<file path="src/rtl/cria_pkts_tx_pkg.sv">
// Shared types and constants for the cria_pkts_tx packet emitter.
// Word layout of generated payload: k=0 timestamp, k>=1 {seq, 16'h0, k}.
package cria_pkts_tx_pkg;

    typedef enum logic [1:0] {
        StIdle,
        StHdr,
        StPayload,
        StGap
    } state_t;

    localparam logic [7:0]  CTRL_EOP_FULL     = 8'h01;
    localparam int unsigned PAYLOAD_IDX_WIDTH = 16;
    localparam int unsigned SEQ_WIDTH         = 32;
    localparam int unsigned TS_WIDTH          = 64;

endpackage

</file>
<file path="src/rtl/cria_pkts_tx_payload.sv">
// Combinational payload word generator: selects the timestamp word or a
// sequence/index word and flags end-of-packet on the final payload word.
module cria_pkts_tx_payload
    import cria_pkts_tx_pkg::*;
#(
    parameter int unsigned NUM_WORDS_PAYLOAD = 8,
    parameter int unsigned CTRL_WIDTH        = 8
) (
    input  logic [PAYLOAD_IDX_WIDTH-1:0] k,
    input  logic [TS_WIDTH-1:0]          pkt_ts,
    input  logic [SEQ_WIDTH-1:0]         seq_num,
    output logic [63:0]                  word,
    output logic [CTRL_WIDTH-1:0]        ctrl,
    output logic                         last
);

    always_comb begin
        last = (k == PAYLOAD_IDX_WIDTH'(NUM_WORDS_PAYLOAD - 1));
        word = (k == '0) ? pkt_ts : {seq_num, 16'h0000, k};
        ctrl = last ? CTRL_WIDTH'(CTRL_EOP_FULL) : '0;
    end

endmodule

</file>
<file path="src/rtl/cria_pkts_tx.sv">
// Packet emitter: streams upstream header words, then generated payload words.
// Optional burst limit via `define CRIA_PKTS_TX_MAX_PKTS_EN (adds max_pkts input).
module cria_pkts_tx
    import cria_pkts_tx_pkg::*;
#(
    parameter int unsigned DATA_WIDTH         = 64,
    parameter int unsigned CTRL_WIDTH         = DATA_WIDTH / 8,
    parameter int unsigned HEADER_LENGTH      = 7,
    parameter int unsigned HEADER_LENGTH_SIZE = $clog2(HEADER_LENGTH),
    parameter int unsigned NUM_WORDS_PAYLOAD  = 8,
    parameter int unsigned GAP_CYCLES         = 16
) (
    input  logic                          clk,
    input  logic                          reset,
    input  logic                          enable,
    output logic [HEADER_LENGTH_SIZE-1:0] header_word_number,
    input  logic [DATA_WIDTH-1:0]         header_data,
    input  logic [CTRL_WIDTH-1:0]         header_ctrl,
    output logic                          evt_pkt_sent,
    output logic [DATA_WIDTH-1:0]         out_data,
    output logic [CTRL_WIDTH-1:0]         out_ctrl,
    output logic                          out_wr,
`ifdef CRIA_PKTS_TX_MAX_PKTS_EN
    input  logic [31:0]                   max_pkts,
`endif
    input  logic                          out_rdy
);

    localparam int unsigned GapW = (GAP_CYCLES > 1) ? $clog2(GAP_CYCLES) : 1;

    state_t                          state, state_d;
    logic [HEADER_LENGTH_SIZE-1:0]   hwn_d;
    logic [PAYLOAD_IDX_WIDTH-1:0]    word_idx, word_idx_d;
    logic [GapW-1:0]                 gap_cnt, gap_cnt_d;
    logic [TS_WIDTH-1:0]             timestamp, pkt_ts;
    logic [SEQ_WIDTH-1:0]            seq_num;
    logic                            start, pkt_done, limit_hit;
    logic [63:0]                     payload_word;
    logic [CTRL_WIDTH-1:0]           payload_ctrl;
    logic                            payload_last;

    cria_pkts_tx_payload #(
        .NUM_WORDS_PAYLOAD (NUM_WORDS_PAYLOAD),
        .CTRL_WIDTH        (CTRL_WIDTH)
    ) u_payload (
        .k       (word_idx),
        .pkt_ts  (pkt_ts),
        .seq_num (seq_num),
        .word    (payload_word),
        .ctrl    (payload_ctrl),
        .last    (payload_last)
    );

`ifdef CRIA_PKTS_TX_MAX_PKTS_EN
    logic [31:0] burst_cnt;

    // Counted at the last write, so the limit is already visible in the next IDLE cycle.
    always_ff @(posedge clk or negedge reset) begin
        if (!reset) begin
            burst_cnt <= '0;
        end else if (!enable) begin
            burst_cnt <= '0;
        end else if (pkt_done) begin
            burst_cnt <= burst_cnt + 32'd1;
        end
    end

    assign limit_hit = (max_pkts != 32'd0) && (burst_cnt >= max_pkts);
`else
    assign limit_hit = 1'b0;
`endif

    always_comb begin
        state_d    = state;
        hwn_d      = header_word_number;
        word_idx_d = word_idx;
        gap_cnt_d  = gap_cnt;
        out_data   = '0;
        out_ctrl   = '0;
        out_wr     = 1'b0;
        start      = 1'b0;
        pkt_done   = 1'b0;
        unique case (state)
            StIdle: begin
                hwn_d = '0;
                if (enable && !limit_hit) begin
                    start   = 1'b1;
                    state_d = StHdr;
                end
            end
            StHdr: begin
                out_data = header_data;
                out_ctrl = header_ctrl;
                out_wr   = out_rdy;
                if (out_rdy) begin
                    if (header_word_number == HEADER_LENGTH_SIZE'(HEADER_LENGTH - 1)) begin
                        hwn_d      = '0;
                        word_idx_d = '0;
                        state_d    = StPayload;
                    end else begin
                        hwn_d = header_word_number + 1'b1;
                    end
                end
            end
            StPayload: begin
                out_data = DATA_WIDTH'(payload_word);
                out_ctrl = payload_ctrl;
                out_wr   = out_rdy;
                if (out_rdy) begin
                    if (payload_last) begin
                        pkt_done  = 1'b1;
                        gap_cnt_d = '0;
                        state_d   = (GAP_CYCLES == 0) ? StIdle : StGap;
                    end else begin
                        word_idx_d = word_idx + 1'b1;
                    end
                end
            end
            StGap: begin
                if (gap_cnt == GapW'(GAP_CYCLES - 1)) begin
                    state_d = StIdle;
                end else begin
                    gap_cnt_d = gap_cnt + 1'b1;
                end
            end
            default: state_d = StIdle;
        endcase
    end

    always_ff @(posedge clk or negedge reset) begin
        if (!reset) begin
            state              <= StIdle;
            header_word_number <= '0;
            word_idx           <= '0;
            gap_cnt            <= '0;
            timestamp          <= '0;
            pkt_ts             <= '0;
            seq_num            <= '0;
            evt_pkt_sent       <= 1'b0;
        end else begin
            state              <= state_d;
            header_word_number <= hwn_d;
            word_idx           <= word_idx_d;
            gap_cnt            <= gap_cnt_d;
            timestamp          <= timestamp + 64'd1;
            evt_pkt_sent       <= pkt_done;
            if (start) begin
                pkt_ts <= timestamp;
            end
            if (pkt_done) begin
                seq_num <= seq_num + 32'd1;
            end
        end
    end

endmodule
</file>
<file path="config.mk">
export PLATFORM = asap7
export DESIGN_NAME = cria_pkts_tx
export DESIGN_NICKNAME = d
export VERILOG_FILES = /design/src/rtl/cria_pkts_tx_pkg.sv /design/src/rtl/cria_pkts_tx_payload.sv /design/src/rtl/cria_pkts_tx.sv
export SDC_FILE = /design/constraint.sdc
export NUM_CORES = 1
export LEC_CHECK = 0
export ABC_AREA = 1
export BUFFER_PORTS_ARGS = -buffer_cell BUFx2_ASAP7_75t_R
export CAP_MARGIN = 0
export CORE_MARGIN = 1
export CORE_UTILIZATION = 50
export CORNER = WC
export CTS_CLUSTER_SIZE = 30
export DETAILED_ROUTE_END_ITERATION = 6
export GPL_ROUTABILITY_DRIVEN = 1
export PLACE_DENSITY = 0.71
export SETUP_SLACK_MARGIN = 30.0
export SYNTH_ARGS = -nofsm -noshare
export SYNTH_HDL_FRONTEND = slang
export SYNTH_SLANG_ARGS = --single-unit
export TNS_END_PERCENT = 5
</file>
<file path="constraint.sdc">
# times in ps, capacitances in fF
create_clock -name clk -period 1230 [get_ports clk]
set_clock_uncertainty 5 [all_clocks]
set_input_delay 123 -clock clk [delete_from_list [all_inputs] [get_ports clk]]
set_output_delay 123 -clock clk [all_outputs]
set_load 1 [all_outputs]
</file>
==> results of run 1 <==
-- report_power, final --
group          total, uW  internal (uW)  switching, uW  leakage (uW)
Sequential          98.4           90.3           7.74         0.357
Combinational        154           53.2           98.9          1.70
Clock                106           51.1           54.4        0.0905
Total                358            195            161          2.14
-- how the worst min path moves through the flow --
stage / startpoint / endpoint / slack, ps / cells past startpoint
detailed placement: gap_cnt[2] / gap_cnt[2] / 83 / 1
global route: reset / evt_pkt_sent / 16 / 2
global placement: gap_cnt[2] / gap_cnt[2] / 82 / 1
finish: reset / evt_pkt_sent / 23 / 2
floorplan: gap_cnt[2] / gap_cnt[2] / 79 / 1
CTS: reset / evt_pkt_sent / 23 / 2
-- logic make-up after synthesis --
family | synth area share [%]
other | 0.0242
buffers and inverters | 7.74
XOR/XNOR | 5.76
AO/OA/AOI/OAI | 18.8
flip-flops | 39.0
AND/OR/NAND/NOR | 28.7
-- stage by stage --
step / cell area (sq um) / utilization (%) / total power, uW / std cells / setup slack [ps]
2_1_floorplan: 189 / - / 229 / 1556 / 671
4_1_cts: 205 / 57.2 / 360 / 1819 / 260
5_1_grt: 205 / 57.2 / 373 / 1819 / 218
6_report: 205 / 57.2 / 358 / 1819 / 255
3_5_place_dp: 199 / 55.7 / 255 / 1787 / 403
3_3_place_gp: 199 / 55.7 / 254 / 1787 / 413
-- synth_stat cells (8+ instances only) --
| master | instances |
|---|---|
| OAI21x1 | 156 |
| AO21x1 | 81 |
| NAND2x1 | 106 |
| NAND3x1 | 24 |
| AND4x1 | 8 |
| AND3x1 | 58 |
| AO22x1 | 17 |
| AO32x1 | 16 |
| DFFASRHQNx1 | 186 |
| AND2x2 | 77 |
| AOI21x1 | 30 |
| XOR2x2 | 65 |
| INVx1 | 181 |
| NOR2x1 | 237 |
| NOR3x1 | 16 |
| BUFx2 | 55 |
| OR4x1 | 11 |
| BUFx3 | 9 |
-- critical path, stage by stage, from the launching register on --
cell	delay, ps
DFFASRHQNx1	120
INVx2	36
NOR3x1	35
NAND2x1	35
INVx2	50
NAND2x1	117
BUFx3	153
NOR2x1	57
OAI21x1	33
OAI21x1	22
BUFx2	40
-- layout by cell type, fill, tap and decap left out, types with 3 or more instances in the layout --
cell type,count
AO22x1,17
BUFx2,159
NAND2x1,106
OR4x1,11
DFFASRHQNx1,186
NAND2x2,3
BUFx10,16
OR3x1,6
NOR3x1,16
BUFx3,3
OA21x2,7
AND4x1,8
BUFx5,3
XOR2x2,65
AO21x1,81
INVx5,4
INVx2,6
AND3x1,58
AO32x1,16
OAI21x1,156
AND2x2,77
TIEHIx1,186
INVx1,181
NOR2x1,237
AOI21x1,30
NAND3x1,24
-- state kept, by name, summed over array words and instances (netlist names) --
name and cells:
evt_pkt_sent 1, gap_cnt 4, header_word_number 3, pkt_ts 64, seq_num 32, state 2, timestamp 64, word_idx 16
-- layout make-up --
type	instances	area [sq um]	area share [%]
sequential	186	70.5	34.4
tie	186	8.14	3.97
inverter	187	8.27	4.04
multi-input combinational	926	96.4	47.0
clock inverter	11	1.72	0.840
clock buffer	20	3.59	1.75
timing repair buffer	163	12.2	5.94
tap	140	4.08	1.99
-- routing by layer --
metal | global-route usage (%) | up-vias
M5 | 2.57 | 0
M1 | - | 4773
M6 | 0 | 0
M4 | 2.07 | 135
M2 | 25.2 | 6929
M7 | 0 | -
M3 | 20.7 | 708
==> results.json, run 1 <==
{
  "syn_area_per_cell_sq_um": 0.132,
  "drive_gt1_share_pct": 21.4,
  "num_rows": 70,
  "cts_sinks": 186,
  "reg2reg_from": "state[1]",
  "netlist_area_sq_um": 181,
  "vdd_drop_max_mv": 1.07,
  "vias_per_cell": 6.90,
  "p_leak_uw": 2.14,
  "ys_ff_latch": 186,
  "die_y_um": 21.0,
  "hp-class": "in -> async",
  "fmax_ghz": 1.03,
  "vias": 12500,
  "grt_usage_pct": 10.3,
  "wl_m2_um": 1430,
  "cts_setup_buffers": 0,
  "worstMarginPinSlew_ps": 310,
  "synthFlopType": "DFFASRHQNx1",
  "setup_viol": 0,
  "area_delta_synth_final_pct": 13.2,
  "cts_buffer_depth": 2,
  "startpoint": "word_idx[10]",
  "finalCritPeriodShare_pct": 79.3,
  "root_buffer": "BUFx4",
  "synthTopCellsByArea": "DFFASRHQNx1, NOR2x1, OAI21x1",
  "r2r_end": "word_idx[15]",
  "highest_layer": "M5",
  "portBuffers": 152,
  "synth_cells": 1371,
  "drt_first_pass_iters": 4,
  "slew_viol_final": 0,
  "ys.warnings.count": 1,
  "wl_m4_um": 323,
  "post_drt_wl_per_cell_um": 2.03,
  "grt_pass1_vias": 11600,
  "globalplace.congestion": 0.587,
  "rrSetupSlack_ps": 415,
  "overflow": 0,
  "r2r.worst_path.cells": 8,
  "yosysTopAreaCell": "DFFASRHQNx1",
  "clkTransAtPathRegs_ps": 27,
  "criticalPathCategory": "reg -> out",
  "finalHoldViolCount": 0,
  "nets": 1743,
  "diodes": 0,
  "drt_iter0_markers": 243,
  "cts_hold_buffers": 1,
  "h-tree-depth": 4,
  "async_flop_share_pct": 100,
  "die_w_um": 21.0,
  "power_density_nw_per_um2": 1750,
  "ant_nets": 0,
  "detailed_place_hpwl_um": 2850,
  "fillers": 1939,
  "yosys.area.top_type_share_pct": 39.0,
  "setup-tns-final_ps": 0,
  "cp.required_ps": 1102,
  "die_area_sq_um": 442,
  "dr_wl_m3_um": 1810,
  "crit_path_max_fanout": 51,
  "insertion_delay_ps": 129,
  "cts_resized": 0,
  "status": "finished clean",
  "start_util_pct": 50.5,
  "io_pins": 153,
  "cp.arrival_ps": 847,
  "drt_drc_violations_left": 0,
  "grt_pass1_wl_um": 5840,
  "ys_seq_area_share_pct": 39.0,
  "min_period_ps": 975,
  "core_area_sq_um": 358,
  "holdWs_ps": 22.6,
  "drt-total-wl_um": 3690,
  "max_slew_margin_pct": 3.18,
  "grt_setup_unrepaired": "false",
  "start_kind": "flip-flop",
  "yosys.cell_types.count": 32,
  "cts_tree": "done",
  "cap_violations": 0,
  "cts_buffers": 17,
  "cp-end-kind": "output pin",
  "grt_max_degree": 78,
  "crit_path_end": "out_data[54]"
}
Note: power is estimated with default switching activity, not from simulation.
==> run 2, diff against run 1 <==
clock period = 953 ps   (was 1230 ps; I/O delays follow)
==> run 2 against run 1 <==
Effect of this change:
- die area unchanged
- design area increased by 0.22%
- clock power increased by 38%
- critical endpoint is now out_data[62]
- largest power group unchanged
==> results.json, run 2 (synthesis results as in run 1) <==
{
  "start_util_pct": 50.5,
  "vias": 12600,
  "core_area_sq_um": 358,
  "finalCritPeriodShare_pct": 93.5,
  "cp.arrival_ps": 790,
  "drt_iter0_markers": 334,
  "cts_buffer_depth": 2,
  "nets": 1745,
  "setup_slack_ps": 62.4,
  "detailed_place_hpwl_um": 2880,
  "fillers": 1925,
  "finalHoldViolCount": 0,
  "clkTransAtPathRegs_ps": 27,
  "die_w_um": 21.0,
  "cts_resized": 0,
  "cts_sinks": 186,
  "grt_usage_pct": 10.4,
  "drt-total-wl_um": 3720,
  "drt_drc_violations_left": 0,
  "layout.cells.most_common_list": "NOR2x1, DFFASRHQNx1, TIEHIx1",
  "grt_pass1_vias": 11600,
  "h-tree-depth": 4,
  "drt_first_pass_iters": 6,
  "place_ws_ps": 219,
  "die_y_um": 21.0,
  "cts_buffers": 17,
  "insertion_delay_ps": 130,
  "cellInternalPower_uw": 262,
  "slew_viol_final": 0,
  "p_leak_uw": 2.16,
  "cp-end-kind": "output pin",
  "overflow": 0,
  "power_density_nw_per_um2": 2290,
  "start_kind": "flip-flop",
  "final_common_cell": "NOR2x1",
  "busiest_layer": "M2",
  "grt_max_degree": 78,
  "stdcell_count": 1822,
  "io_pins": 153,
  "criticalPathCategory": "reg -> out",
  "min_period_ps": 891,
  "fmax_ghz": 1.12,
  "rrSetupSlack_ps": 246,
  "holdWs_ps": 1.81,
  "use_m4_pct": 1.93,
  "clkPwrFrac_pct": 31.1,
  "die_area_sq_um": 442,
  "grt_pass1_wl_um": 5880,
  "regArea_sq_um": 70.5,
  "ant_nets": 0,
  "cap_violations": 0,
  "num_rows": 70,
  "worstMarginPinSlew_ps": 282,
  "setup-tns-final_ps": 0,
  "p_seq_share_pct": 26.5,
  "post_drt_wl_per_cell_um": 2.04,
  "cts_setup_buffers": 0,
  "area_delta_synth_final_pct": 13.5,
  "diodes": 0,
  "top_regs": "pkt_ts x64, timestamp x64, seq_num x32",
  "grt_setup_unrepaired": "false",
  "cp.required_ps": 853,
  "vias_per_cell": 6.94,
  "multi_input_area_sq_um": 96.4,
  "cts_tree": "done",
  "setup_viol": 0,
  "vdd_drop_max_mv": 1.26,
  "fin_util_pct": 57.3,
  "root_buffer": "BUFx4",
  "dp_cells": 1789,
  "comb_power_share_pct": 42.4,
  "max_slew_margin_pct": 11.8,
  "hp-class": "in -> async",
  "sw_frac_of_total_pct": 44.0,
  "portBuffers": 152,
  "crit_path_max_fanout": 47,
  "switchingPower_uw": 207,
  "globalplace.congestion": 0.581,
  "drive_gt1_share_pct": 21.5,
  "status": "finished clean",
  "m2_usage_pct": 25.8,
  "globalRoutem3Util_pct": 20.8
}
==> run 2: cell count changes in the layout (fill, tap and decap cells not counted) <==
cell          before  now
BUFx10            16   18
BUFx8              1    3
CKINVDCx5p33       2    0
CKINVDCx6p67       1    2
INVx4              2    3
INVx5              4    3
==> run 2: timing repair <==
action,CTS,global route
hold buffers,1,0
setup endpoints to repair,0,0
endpoints found under the hold margin,75,0
==> run 2: critical path, stage by stage, from the launching register on <==
cell	delay, ps
DFFASRHQNx1	123
INVx2	37
NOR3x1	35
NAND2x1	34
INVx2	45
NAND2x1	103
BUFx5	115
AND2x2	62
OAI21x1	21
OAI21x1	20
BUFx2	36
==> run 2: stage by stage <==
stage               power, uW  instance area [sq um]
global route              490                    205
finish                    471                    205
global placement          327                    200
CTS                       474                    205
floorplan                 295                    189
detailed placement        328                    200
==> run 2: routing by layer <==
| layer | wire length, um | vias to the layer above |
|---|---|---|
| M7 | 0 | - |
| M6 | 0 | 0 |
| M5 | 116 | 0 |
| M4 | 305 | 125 |
| M3 | 1830 | 702 |
| M2 | 1460 | 7035 |
| M1 | - | 4778 |
==> run 2: power groups by stage <==
stage / combinational (uW) / clock [uW] / sequential, uW
global placement: 199 / 0 / 128
global route: 211 / 153 / 125
finish: 200 / 146 / 125
CTS: 201 / 148 / 125
floorplan: 171 / 0 / 125
detailed placement: 201 / 0 / 128
==> run 2: final timing paths <==
| check | cells after the start | startpoint | end |
|---|---|---|---|
| setup / recovery | 10 | word_idx[10] | out_data[62] |
| hold / removal | 2 | reset | evt_pkt_sent |
| setup reg to reg | 9 | state[0] | word_idx[11] |
| hold reg to reg | 0 | timestamp[0] | timestamp[0] |
| max in group asynchronous | 3 | reset | pkt_ts[0] |
| min in group clk | 2 | out_rdy | evt_pkt_sent |
==> run 2: area by class of cell <==
cell class | instances | area share, %
clock buffer | 22 | 2.05
clock inverter | 10 | 0.689
inverter | 187 | 4.03
multi-input combinational | 926 | 46.9
sequential | 186 | 34.3
tap | 140 | 1.99
tie | 186 | 3.96
timing repair buffer | 165 | 5.99
==> run 3, diff against run 2 <==
CORE_UTILIZATION = 60   (was 50)
PLACE_DENSITY = 0.83   (was 0.71)
==> run 3 against run 2 <==
Effect of this change:
- setup slack better by 46 ps
- non-clock buffer count is 2 higher
- clock power is 5% lower
- final cell count is 0.66% lower
- fmax is 5.4% higher
- sequential share of layout area is 0.15 points higher
- die area is 15% lower
- hold slack better by 5.7 ps
- first-iteration DRC count is 9.3% higher
- critical path type unchanged
==> results.json, run 3 (synthesis results as in run 1) <==
{
  "setup_viol": 0,
  "slew_viol_final": 0,
  "switchingPower_uw": 202,
  "cp.required_ps": 853,
  "drt_iter0_markers": 365,
  "nets": 1747,
  "cts_buffer_depth": 2,
  "clkPwrFrac_pct": 30.0,
  "hold_depth": 2,
  "grt_max_degree": 71,
  "vias": 12600,
  "cellInternalPower_uw": 259,
  "root_buffer": "BUFx4",
  "vias_per_cell": 6.97,
  "post_drt_wl_per_cell_um": 2.01,
  "grt_setup_unrepaired": "false",
  "drt_first_pass_iters": 5,
  "start_util_pct": 60.4,
  "p_leak_uw": 2.15,
  "stdcell_count": 1810,
  "final_common_cell": "NOR2x1",
  "diodes": 0,
  "cap_violations": 0,
  "finalInstanceArea_sq_um": 204,
  "hp-class": "in -> reg",
  "vdd_drop_max_mv": 1.68,
  "finalHoldViolCount": 0,
  "grt_pass1_wl_um": 5760,
  "min_period_ps": 845,
  "max_slew_margin_pct": 9.95,
  "crit_path_max_fanout": 53,
  "dp_cells": 1778,
  "grt_pass1_vias": 11400,
  "die_y_um": 19.4,
  "num_rows": 64,
  "io_pins": 153,
  "drt_drc_violations_left": 0,
  "dpl_cell_area_sq_um": 199,
  "status": "finished clean",
  "h-tree-depth": 4,
  "drive_gt1_share_pct": 21.5,
  "cts_tree": "done",
  "portBuffers": 152,
  "fillers": 1546,
  "sw_frac_of_total_pct": 43.6,
  "p_seq_share_pct": 26.9,
  "worstMarginPinSlew_ps": 288,
  "insertion_delay_ps": 131,
  "criticalPathCategory": "reg -> out",
  "cp-end-kind": "output pin",
  "drt-total-wl_um": 3630,
  "power_density_nw_per_um2": 2270,
  "comb_power_share_pct": 43.1,
  "setup-tns-final_ps": 0,
  "detailed_place_hpwl_um": 2820,
  "layout.cells.most_common_list": "NOR2x1, DFFASRHQNx1, TIEHIx1",
  "ant_nets": 0,
  "overflow": 0,
  "grt_usage_pct": 12.0,
  "start_kind": "flip-flop",
  "cp.arrival_ps": 745,
  "core_area_sq_um": 300,
  "area_delta_synth_final_pct": 13.0,
  "finalCritPeriodShare_pct": 88.7,
  "die_area_sq_um": 375,
  "r2r.worst_path.cells": 7,
  "cts_sinks": 186,
  "cts_buffers": 17,
  "fmax_ghz": 1.18,
  "top_regs": "pkt_ts x64, timestamp x64, seq_num x32",
  "clkTransAtPathRegs_ps": 29,
  "globalplace.congestion": 0.588,
  "cts_resized": 0,
  "die_w_um": 19.4
}
run 3: cell types whose count changed in the layout (fill, tap and decap cells not counted), sizes merged:
cell	previous run	this run
BUF	187	188
CKINVDC	2	0
INV	195	196
run 3: final timing paths:
path	to	start	slack (ps)
hold reg to reg	gap_cnt[2]	gap_cnt[2]	83
min in group asynchronous	word_idx[4]	reset	14
setup / recovery	out_data[61]	word_idx[10]	108
hold / removal	evt_pkt_sent	out_rdy	7
max in group asynchronous	timestamp[1]	reset	686
setup reg to reg	seq_num[24]	word_idx[0]	298
run 3: repair_timing:
item	4_1_cts	5_1_grt
setup buffers	0	0
hold endpoints to repair	67	10
hold buffers	1	1
run 3: cell type report:
type,count,area (sq um),area share (%)
Multi-Input combinational cell,926,96.4,47.1
Sequential cell,186,70.5,34.5
Timing Repair Buffer,167,12.5,6.11
Inverter,187,8.27,4.05
Tie cell,186,8.14,3.98
Clock buffer,21,4.10,2.00
Tap cell,128,3.73,1.83
Clock inverter,9,0.787,0.385
run 3: power groups by stage:
stage	Combinational [uW]	Clock (uW)	Sequential (uW)
6_report	200	139	125
5_1_grt	211	146	125
4_1_cts	200	141	125
3_5_place_dp	200	0	127
3_3_place_gp	198	0	127
2_1_floorplan	171	0	125
run 3: critical path: stages (launching register included):
cell and delay (ps):
DFFASRHQNx1 122, INVx2 36, NOR3x1 36, NAND2x1 33
INVx2 44, NAND2x1 45, BUFx3 123, NOR2x1 57
OAI21x1 34, OAI21x1 23, BUFx2 39
run 3: metrics by stage:
stage / hold slack (ps) / worst slack [ps] / power (uW) / utilization (%)
global placement: 81.7 / 272 / 325 / 66.5
detailed placement: 82.2 / 255 / 327 / 66.5
finish: 7.47 / 108 / 464 / 68.2
floorplan: 62.1 / 422 / 295 / -
global route: 0.678 / 66.8 / 482 / 68.2
CTS: 0.450 / 111 / 466 / 68.2
run 3: metal layers:
layer / vias to the layer above / global-route usage [%] / routed length (um)
M3: 800 / 24.2 / 1800
M2: 6898 / 29.4 / 1320
M6: 0 / 0 / 0
M1: 4780 / - / -
M4: 138 / 2.67 / 386
M5: 0 / 2.62 / 125
M7: - / 0 / 0
